<file path="config.mk">
export PLATFORM = asap7
export DESIGN_NAME = apb_cmd_bridge
export DESIGN_NICKNAME = d
export VERILOG_FILES = /design/src/rtl/apb_cmd_bridge.sv
export SDC_FILE = /design/constraint.sdc
export NUM_CORES = 1
export LEC_CHECK = 0
export BUFFER_PORTS_ARGS = -buffer_cell BUFx2_ASAP7_75t_R
export CORE_AREA = 1 1 24.5 24.7
export CORNER = TC
export DETAILED_ROUTE_END_ITERATION = 7
export DIE_AREA = 0 0 25.5 25.7
export GPL_ROUTABILITY_DRIVEN = 0
export PLACE_DENSITY_LB_ADDON = 0.08
export SYNTH_ARGS = -nofsm -noshare
export SYNTH_HDL_FRONTEND = slang
export SYNTH_SLANG_ARGS = --single-unit
</file>
<file path="constraint.sdc">
# times in ps, capacitances in fF
create_clock -name pclk -period 434 [get_ports pclk]
set_input_delay 86.8 -clock pclk [delete_from_list [all_inputs] [get_ports pclk]]
set_output_delay 86.8 -clock pclk [all_outputs]
set_load 2 [all_outputs]
</file>
<file path="src/rtl/apb_cmd_bridge.sv">
// apb_cmd_bridge
//   Queues read/write commands from a valid/ready interface and plays them
//   onto APB as SETUP/ACCESS transfers, honouring PREADY wait states.
//   Read data and PSLVERR return through a response FIFO in issue order.
//
// Ports
//   pclk, prst          clock (rising edge), asynchronous active-low reset
//   cmd_valid/ready     command handshake; ready = command FIFO not full
//   cmd_write/addr/wdata command payload (wdata ignored for reads)
//   rsp_valid/ready     response handshake; valid = response FIFO not empty
//   rsp_rdata/rsp_err   read data and PSLVERR at the response FIFO head
//   psel/penable/pwrite/paddr/pwdata  APB master outputs
//   prdata/pready/pslverr             APB slave returns
//   busy                transfer in progress or commands still queued
module apb_cmd_bridge #(
  parameter int unsigned DEPTH  = 4,
  parameter int unsigned ADDR_W = 32,
  parameter int unsigned DATA_W = 32
) (
  input  logic              pclk,
  input  logic              prst,
  input  logic              cmd_valid,
  output logic              cmd_ready,
  input  logic              cmd_write,
  input  logic [ADDR_W-1:0] cmd_addr,
  input  logic [DATA_W-1:0] cmd_wdata,
  output logic              rsp_valid,
  input  logic              rsp_ready,
  output logic [DATA_W-1:0] rsp_rdata,
  output logic              rsp_err,
  output logic              psel,
  output logic              penable,
  output logic              pwrite,
  output logic [ADDR_W-1:0] paddr,
  output logic [DATA_W-1:0] pwdata,
  input  logic [DATA_W-1:0] prdata,
  input  logic              pready,
  input  logic              pslverr,
  output logic              busy
);

  localparam int unsigned AW = $clog2(DEPTH);
  localparam int unsigned PW = AW + 1;
  localparam logic [PW:0] DEPTH_L = DEPTH[PW:0];

  typedef enum logic [1:0] {IDLE, SETUP, ACCESS} state_t;

  state_t state_q, state_d;

  // Command FIFO
  logic              cmd_w_mem [DEPTH];
  logic [ADDR_W-1:0] cmd_a_mem [DEPTH];
  logic [DATA_W-1:0] cmd_d_mem [DEPTH];
  logic [PW-1:0]     cwp_q, cwp_d, crp_q, crp_d;
  logic              cfull_q, cfull_d;
  logic              cmd_empty, cmd_push;

  // Response FIFO
  logic [DATA_W-1:0] rsp_d_q [DEPTH];
  logic              rsp_e_q [DEPTH];
  logic [PW-1:0]     rwp_q, rwp_d, rrp_q, rrp_d;
  logic [PW-1:0]     rsp_cnt;
  logic [PW:0]       rsp_occ;
  logic              rsp_empty, rsp_push, rsp_pop;

  // APB output registers
  logic              pwrite_q;
  logic [ADDR_W-1:0] paddr_q;
  logic [DATA_W-1:0] pwdata_q;

  // Head-of-queue view and FSM controls
  logic              head_vld, head_w;
  logic [ADDR_W-1:0] head_a;
  logic [DATA_W-1:0] head_d;
  logic              can_issue, issue;

  assign cmd_empty = (cwp_q == crp_q);
  assign cmd_push  = cmd_valid & ~cfull_q;
  assign cmd_ready = ~cfull_q;

  // An empty FIFO presents the incoming command as its head so a command
  // accepted while idle reaches SETUP on the very edge it is pushed; the
  // entry is written and consumed together, leaving the pointers equal.
  assign head_vld = ~cmd_empty | cmd_push;
  assign head_w   = cmd_empty ? cmd_write : cmd_w_mem[crp_q[AW-1:0]];
  assign head_a   = cmd_empty ? cmd_addr  : cmd_a_mem[crp_q[AW-1:0]];
  assign head_d   = cmd_empty ? cmd_wdata : cmd_d_mem[crp_q[AW-1:0]];

  assign rsp_empty = (rwp_q == rrp_q);
  assign rsp_pop   = rsp_ready & ~rsp_empty;
  assign rsp_cnt   = rwp_q - rrp_q;
  // Occupancy including a read completing this cycle, so the slot a newly
  // issued read will need is already guaranteed.
  assign rsp_occ   = {1'b0, rsp_cnt} + {{PW{1'b0}}, rsp_push};

  always_comb begin
    state_d   = state_q;
    can_issue = 1'b0;
    rsp_push  = 1'b0;
    issue     = 1'b0;
    unique case (state_q)
      IDLE:   can_issue = 1'b1;
      SETUP:  state_d = ACCESS;
      ACCESS: begin
        if (pready) begin
          rsp_push  = ~pwrite_q;
          can_issue = 1'b1;
          state_d   = IDLE;
        end
      end
      default: state_d = IDLE;
    endcase
    if (can_issue && head_vld && (head_w || (rsp_occ < DEPTH_L))) begin
      issue   = 1'b1;
      state_d = SETUP;
    end
  end

  assign cwp_d   = cwp_q + PW'(cmd_push);
  assign crp_d   = crp_q + PW'(issue);
  assign cfull_d = (cwp_d[AW] != crp_d[AW]) && (cwp_d[AW-1:0] == crp_d[AW-1:0]);
  assign rwp_d   = rwp_q + PW'(rsp_push);
  assign rrp_d   = rrp_q + PW'(rsp_pop);

  always_ff @(posedge pclk or negedge prst) begin
    if (!prst) begin
      state_q  <= IDLE;
      cwp_q    <= '0;
      crp_q    <= '0;
      cfull_q  <= 1'b0;
      rwp_q    <= '0;
      rrp_q    <= '0;
      pwrite_q <= 1'b0;
      paddr_q  <= '0;
      pwdata_q <= '0;
    end else begin
      state_q <= state_d;
      cwp_q   <= cwp_d;
      crp_q   <= crp_d;
      cfull_q <= cfull_d;
      rwp_q   <= rwp_d;
      rrp_q   <= rrp_d;
      if (issue) begin
        pwrite_q <= head_w;
        paddr_q  <= head_a;
        pwdata_q <= head_d;
      end
    end
  end

  always_ff @(posedge pclk) begin
    if (cmd_push) begin
      cmd_w_mem[cwp_q[AW-1:0]] <= cmd_write;
      cmd_a_mem[cwp_q[AW-1:0]] <= cmd_addr;
      cmd_d_mem[cwp_q[AW-1:0]] <= cmd_wdata;
    end
  end

  always_ff @(posedge pclk or negedge prst) begin
    if (!prst) begin
      for (int unsigned i = 0; i < DEPTH; i++) begin
        rsp_d_q[i] <= '0;
        rsp_e_q[i] <= 1'b0;
      end
    end else if (rsp_push) begin
      rsp_d_q[rwp_q[AW-1:0]] <= prdata;
      rsp_e_q[rwp_q[AW-1:0]] <= pslverr;
    end
  end

  assign rsp_valid = ~rsp_empty;
  assign rsp_rdata = rsp_d_q[rrp_q[AW-1:0]];
  assign rsp_err   = rsp_e_q[rrp_q[AW-1:0]];

  assign psel    = (state_q != IDLE);
  assign penable = (state_q == ACCESS);
  assign pwrite  = pwrite_q;
  assign paddr   = paddr_q;
  assign pwdata  = pwdata_q;
  assign busy    = (state_q != IDLE) | ~cmd_empty;

endmodule

</file>
==> metrics.cfg, run 1 <==
[detailed_routing]
drt-m2-wl_mm=2.46
ant_nets=0
wire_per_inst_um=2.19
routed-wl-m3_mm=3.15
dr.pass1.iters=4
wl_m4_um=649
drc=0
drtIter0Drc=562
drt_wl_total_mm=6.47
dr_total_vias=22000
via_per_inst=7.45

[sta]
finalCriticalPeriod_ps=423
max-slew-margin-rel=-0.114
finalSetupTns_ps=0
maxSlewViolCount=52
layout_setup_ws_ps=10.8
finClkSkew_ps=9.83
worst_pin_slew_ps=357
period_share=0.975
hold_viol_final=0
max_freq_ghz=2.36
setup_violations=0
rsz0062_at_grt=no

[clocking]
clock-sinks=472
cts_tree=done
cts_hold_buf=0
cts_buffers=26
cts_root_buffer=BUFx8
insertion_delay_ps=100
cts.clk_slew.worst_paths_ps=17
htree_levels=1
clockBufferDepth=3

[critical_path]
crit_path_start_kind=register
cp_max_fo=9
required_ps=347
worstSetupPathType=register to output pin
critPathArrivalTime_ps=336
endpoint_kind=output pin

[power]
p_per_area_mw_per_mm2=22200
p_leak_nw=259
peakVddDrop_v=0.00802

[die]
dieHeight_um=25.7
die_x_um=25.5
dieArea_um2=655
coreArea_um2=551
initial_core_util=0.596
io_pins=206
rows=87

[run_status]
violations=max-slew violations
run_status=finished, violations left

[worst_hold_path]
hold_class=input pin to asynchronous set/reset pin

[logic_synthesis]
avgSynthCellArea_um2=0.134
synth_top_cell_area_share=0.245
synth_area_leaders=DFFASRHQNx1, DFFHQNx1, AO21x1
synth_ff_type=DFFHQNx1
synthArstFlopShare=0.449
ys_seq_area_frac=0.476
ys_types=40
synth-seq-cells=472
syn_inst=2455
ys_warn_count=1
synth_largest_area_cell=DFFASRHQNx1
synth_area_um2=328

[flow_run]
maxCapViolations=0

[global_route]
grt_pass1_vias=20300
grt_pass1_wl_mm=10.2
grt_overflow_total=0
grt_max_degree=157
track_usage=0.117

[placement]
io_buffers=205
dp_slack_ps=25.5
placed_cell_area_um2=348
hpwlAfterDp_mm=3.85

[final_layout]
drive_above_1_share=0.233
final_nets=2866
utilization=0.654
nFillCells=2923
diodes=0
fin_area_um2=360
final_cell_mix=AO21x1, NOR2x1, DFFHQNx1
areaGrowthSynthToFinish_pct=9.82
final_common_cell=AO21x1

[path summary, 6_finish.rpt]
path                              start      endpoint  slack (ps)  cells after the start
max                            rwp_q[1]     rsp_valid          11                      4
min                                prst  rsp_d_q[116]           4                      1
max reg2reg                    crp_q[1]      paddr[2]          24                      6
min reg2reg                cmd_w_mem[3]  cmd_w_mem[3]          53                      1
max in group asynchronous          prst      cwp_q[2]         286                      2
min in group pclk            prdata[26]  rsp_d_q[122]          11                      2
[layer usage]
| metal | part of all wire | GRT usage | vias to the layer above |
|---|---|---|---|
| M1 | - | - | 8443 |
| M2 | 0.38 | 0.284 | 12200 |
| M3 | 0.49 | 0.238 | 1232 |
| M4 | 0.10 | 0.0260 | 192 |
| M5 | 0.031 | 0.0227 | 0 |
| M6 | 0 | 0 | 0 |
| M7 | 0 | 0 | - |
[worst max-delay path, cell delays in order (launching register included)]
cell and delay (ps):
DFFASRHQNx1 92, INVx1 35, AO22x1 34, OR4x1 47
BUFx2 30
[cell usage after synthesis, types with 10 or more instances]
library cell	count
DFFHQNx1	260
INVx1	241
DFFASRHQNx1	212
XNOR2x2	11
AO21x1	446
AO21x2	10
NAND2x1	203
OA21x2	105
NOR2x1	392
OAI21x1	38
BUFx2	167
OA211x2	163
OR3x1	68
OR2x2	32
AND3x1	42
[cells by family after synthesis]
family / Yosys count / share of synthesized area
xor+xnor: 14 / 0.00689
compound gates: 776 / 0.234
flops: 472 / 0.476
other cells: 1 / 0.000133
buf+inv: 430 / 0.0778
simple gates: 762 / 0.205
[report_power, final]
group	internal (mW)	leakage, nW	switching, mW
sequential	2.40	97.7	0.489
clock	0.500	16.4	0.441
combinational	2.22	145	1.96
[registers in the layout (all words and copies together) (netlist names), 4 cells and up]
register / flops
rsp_d_q: 128
cmd_d_mem: 128
rsp_e_q: 4
pwdata: 32
paddr: 32
cmd_w_mem: 4
cmd_a_mem: 128
[per-stage QoR]
step | hold slack, ps | cells | power (mW)
2_1_floorplan | 52.0 | 2666 | 6.54
3_3_place_gp | 53.7 | 2901 | 7.00
3_5_place_dp | 53.5 | 2901 | 7.05
4_1_cts | 5.91 | 2955 | 8.00
5_1_grt | 2.76 | 2957 | 8.30
6_report | 4.41 | 2957 | 8.01
[cell type report]
class / count / area (um^2) / area share
Tap cell: 174 / 5.07 / 0.0141
Timing Repair Buffer: 255 / 21.7 / 0.0603
Clock buffer: 44 / 10.5 / 0.0291
Inverter: 244 / 10.8 / 0.0299
Multi-Input combinational cell: 1552 / 146 / 0.406
Clock inverter: 4 / 0.350 / 0.000971
Tie cell: 212 / 9.27 / 0.0257
Sequential cell: 472 / 156 / 0.434
[timing repair]
item                       CTS  global route
pin swaps                    0             0
resized for setup           12            10
setup endpoints to repair   35            27
setup buffers                5             1
cloned                       1             1
No activity file was read; power rests on OpenSTA's default activity.
==> run 2, diff against run 1 <==
--- a/config.mk
+++ b/config.mk
@@ -11,7 +11,7 @@
 export DETAILED_ROUTE_END_ITERATION = 7
 export DIE_AREA = 0 0 25.5 25.7
 export GPL_ROUTABILITY_DRIVEN = 0
-export PLACE_DENSITY_LB_ADDON = 0.08
+export PLACE_DENSITY_LB_ADDON = 0.05
 export SYNTH_ARGS = -nofsm -noshare
 export SYNTH_HDL_FRONTEND = slang
 export SYNTH_SLANG_ARGS = --single-unit
==> run 2 against run 1 <==
  * The run ends with negative hold slack unresolved
  * Clock power is 3.4% higher
  * Setup slack better by 5.2 ps
  * Clock-buffer cell count is 7 lower
  * Global-route usage is 0.092 points lower
  * Total power is 0.56% lower
  * Flip-flop and latch count stayed put
  * Hold slack worse by 8.2 ps
  * Critical path depth is 2 higher
  * First-iteration DRC count is 9.4% lower
  * Via count is 0.47% lower
  * Core utilization is 0.14 points lower
  * Non-clock buffer count is 2 lower
  * Critical path type unchanged
  * Largest power group unchanged
==> metrics.cfg, run 2 (synthesis results as in run 1) <==
[power]
p_total_mw=7.97  ; -0.56%
peakVddDrop_v=0.00740  ; -7.8%
p_leak_nw=258  ; -0.41%
p_per_area_mw_per_mm2=22200  ; -0.35%

[sta]
finClkSkew_ps=10.8  ; +1.00 ps
maxSlewViolCount=0  ; -100%
worst_pin_slew_ps=299  ; -57.3 ps
whs_ps=-3.74  ; -8.16 ps
rsz0062_at_grt=no
layout_setup_ws_ps=16.0  ; +5.24 ps
hold_viol_final=2  ; +2
max_freq_ghz=2.39  ; +1.3%
finalSetupTns_ps=0  ; unchanged
setup_violations=0  ; unchanged
finalCriticalPeriod_ps=418  ; -5.23 ps
max-slew-margin-rel=0.0648  ; +0.179
period_share=0.963  ; -0.0121

[detailed_routing]
via_per_inst=7.42  ; -0.40%
top_layer=M5
drtIter0Drc=509  ; -9.4%
ant_nets=0  ; unchanged
wire_per_inst_um=2.18  ; -0.20%
dr.pass1.iters=4  ; unchanged
drt_wl_total_mm=6.46  ; -0.26%
drc=0  ; unchanged
routed-wl-m3_mm=3.16  ; about the same
wl_m4_um=696  ; +7.2%
dr_total_vias=21900  ; -0.47%
drt-m2-wl_mm=2.39  ; -3.0%

[critical_path]
timing.rr.start=rwp_q[0]
endpoint_kind=output pin
cpPeakStageDelay_ps=60  ; -32 ps
endpoint=rsp_rdata[15]
ff2ff_path_depth=9  ; +3
reg2reg_slack_ps=25  ; about the same
cpLargestDelayFamily=buffers and inverters
crit_path_start_kind=register
cp_max_fo=57  ; +48
worstSetupPathDepth=6  ; +2
r2r_end=pwdata[30]
critPathArrivalTime_ps=331  ; -5 ps
cp_slowest_cell=DFFASRHQNx1
required_ps=347  ; about the same
worstSetupPathType=register to output pin
path_cells=BUFx6f -> BUFx12 -> NAND2x1 -> OA211x2 -> AO21x1 -> BUFx2
critPathLaunch=rrp_q[1]
critPathBufInv=3  ; +1

[final_layout]
drive_above_1_share=0.232  ; -0.000911
final_common_cell=AO21x1
areaGrowthSynthToFinish_pct=9.59
final_nets=2864  ; -0.070%
instances_no_fill=2955  ; -0.068%
diodes=0  ; unchanged
final_cell_mix=AO21x1, NOR2x1, DFFHQNx1
fin_area_um2=359  ; -0.21%
utilization=0.653  ; -0.00138

[die]
dieHeight_um=25.7  ; unchanged
initial_core_util=0.596  ; unchanged
die_x_um=25.5  ; unchanged
io_pins=206  ; unchanged
dieArea_um2=655  ; unchanged
coreArea_um2=551  ; unchanged
rows=87  ; unchanged

[global_route]
grt_pass1_vias=20200  ; -0.25%
track_usage=0.116  ; -0.000918
grt_overflow_total=0  ; unchanged
grt_pass1_wl_mm=10.1  ; -0.98%
grt_max_degree=157  ; unchanged

[placement]
hpwlAfterDp_mm=3.86  ; +0.28%
placed_cell_area_um2=347  ; -0.22%
post-place-cells=2899  ; -0.069%
dp_slack_ps=28.1  ; +2.54 ps
io_buffers=205  ; unchanged

[run_status]
run_status=finished, violations left
violations=negative hold slack

[clocking]
clockBufferDepth=3  ; unchanged
cts.clk_slew.worst_paths_ps=19  ; +3 ps
clock-sinks=472  ; unchanged
cts_tree=done
insertion_delay_ps=100  ; about the same
cts_root_buffer=BUFx8
htree_levels=1  ; unchanged
cts_buffers=26  ; unchanged

[worst_hold_path]
hold_class=input pin to asynchronous set/reset pin

[flow_run]
maxCapViolations=0  ; unchanged

## run 2: cell types whose count changed in the layout (fill, tap and decap cells not counted), sizes merged
| cell | previous run | this run |
|---|---|---|
| BUF | 299 | 290 |
| INV | 248 | 255 |
## run 2: what timing repair did
| action | CTS | global route |
|---|---|---|
| setup buffers | 1 | 6 |
| endpoints found under the setup margin | 34 | 20 |
| hold endpoints to repair | 18 | 0 |
| cloned | 0 | 0 |
| pin swaps | 0 | 0 |
| resized for setup | 3 | 5 |
| hold buffers | 1 | 0 |
## run 2: per-layer routing
layer | vias up | global-route usage
M7 | - | 0
M6 | 0 | 0
M5 | 0 | 0.0261
M4 | 178 | 0.0261
M3 | 1194 | 0.237
M2 | 12100 | 0.277
M1 | 8439 | -
## run 2: area by class of cell
type	instances	area [um^2]
inverters	244	10.8
fillers	2933	191
flip-flops and latches	472	156
clock inverters	11	0.860
multi-input cells	1552	146
tie cells	212	9.27
repair buffers	253	20.6
well taps	174	5.07
clock buffers	37	10.5
## run 2: worst min-delay path by stage
stage / slack, ps / to / cells after the start
5_1_grt: 3 / rsp_d_q[52] / 2
4_1_cts: 8 / cmd_a_mem[0][10] / 2
6_report: -4 / rsp_d_q[116] / 2
2_1_floorplan: 52 / cmd_w_mem[2] / 1
3_5_place_dp: 54 / cmd_w_mem[3] / 1
3_3_place_gp: 54 / cmd_w_mem[3] / 1
## run 2: worst register-to-register path, stage by stage (launching register included)
cell and delay (ps):
DFFASRHQNx1 94, INVx2 30, AND5x1 50, AOI211x1 21, AO32x1 45, NAND2x2 24, INVx4 13, BUFx3 44
NOR2x1 42, AO21x1 20
## run 2: power breakdown
| group | switching, mW | internal, mW |
|---|---|---|
| sequential | 0.495 | 2.40 |
| combinational | 1.93 | 2.17 |
| clock | 0.454 | 0.519 |
==> run 3, diff against run 2 <==
==> constraint.sdc (replaced) <==
# times in ps, capacitances in fF
create_clock -name pclk -period 415 [get_ports pclk]
set_input_delay 83 -clock pclk [delete_from_list [all_inputs] [get_ports pclk]]
set_output_delay 83 -clock pclk [all_outputs]
set_load 2 [all_outputs]
==> run 3 against run 2 <==
  * Clock skew rose by 0.61 ps
  * Highest routed layer unchanged
  * Hold slack improved by 2.6 ps
  * Largest power group unchanged
  * The flow finishes with violations (negative hold slack, negative setup slack)
  * Largest cell class unchanged
  * Total power rose by 5.6%
==> metrics.cfg, run 3 (synthesis results as in run 1) <==
[run_status]
run_status=finished, violations left
violations=negative hold slack, negative setup slack

[sta]
maxSlewViolCount=0  ; unchanged
layout_setup_ws_ps=-3.66  ; -19.7 ps
finalCriticalPeriod_ps=419
finClkSkew_ps=11.4  ; +0.611 ps
max_freq_ghz=2.39
worst_pin_slew_ps=292  ; -7.46 ps
period_share=1.01
hold_viol_final=2  ; unchanged
max-slew-margin-rel=0.0881  ; +0.0233
setup_violations=8  ; +8
rsz0062_at_grt=yes
whs_ps=-1.18  ; +2.56 ps

[global_route]
grt_max_degree=149  ; -5.1%
grt_overflow_total=0  ; unchanged
track_usage=0.118  ; +0.00248
grt_pass1_vias=20500  ; +1.2%
grt_pass1_wl_mm=10.4  ; +2.4%

[critical_path]
worstSetupPathType=register to output pin
ff2ff_path_depth=11  ; +2
timing.rr.start=rwp_q[1]
required_ps=332  ; -15 ps
r2r_end=pwdata[6]
crit_path_start_kind=register
cp_max_fo=48  ; -16%
endpoint_kind=output pin
reg2reg_slack_ps=27  ; +2 ps
critPathArrivalTime_ps=336  ; +5 ps

[final_layout]
drive_above_1_share=0.238  ; +0.00548
final_common_cell=AO21x1
instances_no_fill=2975  ; +0.68%
utilization=0.658  ; +0.00540
diodes=0  ; unchanged
final_nets=2884  ; +0.70%
final_cell_mix=AO21x1, NOR2x1, DFFHQNx1
nFillCells=2952  ; +0.65%
areaGrowthSynthToFinish_pct=10.5

[clocking]
clock-sinks=472  ; unchanged
cts.clk_slew.worst_paths_ps=17  ; -2 ps
clockBufferDepth=3  ; unchanged
htree_levels=1  ; unchanged
cts_tree=done
cts_root_buffer=BUFx8
insertion_delay_ps=101  ; about the same
cts_buffers=26  ; unchanged

[detailed_routing]
drtIter0Drc=527  ; +3.5%
dr.pass1.iters=4  ; unchanged
dr_total_vias=22200  ; +1.0%
wire_per_inst_um=2.20  ; +0.67%
drc=0  ; unchanged
via_per_inst=7.45  ; +0.36%
drt_wl_total_mm=6.54  ; +1.3%
ant_nets=0  ; unchanged

[power]
p_seq_frac=0.359  ; -0.005
combPwrFrac=0.525  ; +0.011
p_per_area_mw_per_mm2=23200  ; +4.7%
peakVddDrop_v=0.00809  ; +9.3%
p_total_mw=8.41  ; +5.6%
p_sw_mw=3.04  ; +5.6%
internal_power_mw=5.37  ; +5.5%
power_switching_share=0.362  ; about the same
p_clk_frac=0.116  ; -0.006
p_leak_nw=262  ; +1.5%

[placement]
hpwlAfterDp_mm=3.91  ; +1.3%
post-place-cells=2904  ; +0.17%
io_buffers=205  ; unchanged

[worst_hold_path]
hold_class=input pin to asynchronous set/reset pin

[die]
dieArea_um2=655  ; unchanged
io_pins=206  ; unchanged
die_x_um=25.5  ; unchanged
rows=87  ; unchanged
initial_core_util=0.596  ; unchanged
dieHeight_um=25.7  ; unchanged
coreArea_um2=551  ; unchanged

[flow_run]
maxCapViolations=0  ; unchanged

==> run 3: cell type report <==
| class | instances | area, um^2 | share of cell area |
|---|---|---|---|
| Tie cell | 212 | 9.27 | 0.0256 |
| Tap cell | 174 | 5.07 | 0.0140 |
| Multi-Input combinational cell | 1552 | 146 | 0.404 |
| Inverter | 244 | 10.8 | 0.0298 |
| Clock buffer | 38 | 9.89 | 0.0273 |
| Clock inverter | 10 | 1.27 | 0.00350 |
| Sequential cell | 472 | 156 | 0.431 |
| Timing Repair Buffer | 273 | 23.5 | 0.0649 |
==> run 3: per-stage QoR <==
stage               TNS (ps)  setup slack, ps  hold slack (ps)  cell area (um^2)
floorplan                  0             72.6             52.0               337
global placement           0             27.1             53.1               348
detailed placement         0             19.9             55.0               348
CTS                    -48.3            -5.36             3.09               361
global route           -2.69            -2.22            -4.32               362
finish                 -8.57            -3.66            -1.18               362
==> run 3: layer usage <==
| layer | vias to the layer above | wire (um) | share of wire | global-route usage |
|---|---|---|---|---|
| M7 | - | 0 | 0 | 0 |
| M6 | 0 | 0 | 0 | 0 |
| M5 | 0 | 204 | 0.031 | 0.0225 |
| M4 | 177 | 705 | 0.11 | 0.0267 |
| M3 | 1225 | 3180 | 0.49 | 0.241 |
| M2 | 12300 | 2450 | 0.37 | 0.288 |
| M1 | 8478 | - | - | - |
==> run 3: power by group through the flow <==
stage	clock, mW	combinational [mW]	sequential (mW)
detailed placement	0	4.26	3.08
finish	0.980	4.42	3.02
global placement	0	4.22	3.07
CTS	0.988	4.35	3.02
global route	1.02	4.64	3.06
floorplan	0	3.83	3.01
==> run 3: worst max-delay path, cell delays in order (launching register included) <==
cell	delay, ps
DFFASRHQNx1	62
BUFx3	29
BUFx16f	25
OA211x2	49
AO21x1	24
BUFx2	23
==> run 3: how the worst max path moves through the flow <==
stage	startpoint	to	slack, ps	cells past startpoint
2_1_floorplan	pready	paddr[20]	73	10
3_3_place_gp	pready	pwdata[7]	27	10
3_5_place_dp	pready	pwdata[6]	20	10
4_1_cts	rrp_q[1]	rsp_rdata[22]	-5	7
5_1_grt	rrp_q[1]	rsp_rdata[7]	-2	6
6_report	rrp_q[1]	rsp_rdata[7]	-4	5
==> run 3: timing repair <==
item                                   in CTS  in global routing
gates resized for setup                    14                 28
setup endpoints to repair                  35                 35
pin swaps                                   0                  4
cloned                                      2                  2
setup buffers                              11                  7
endpoints found under the hold margin      15                  0
hold buffers                                1                  0
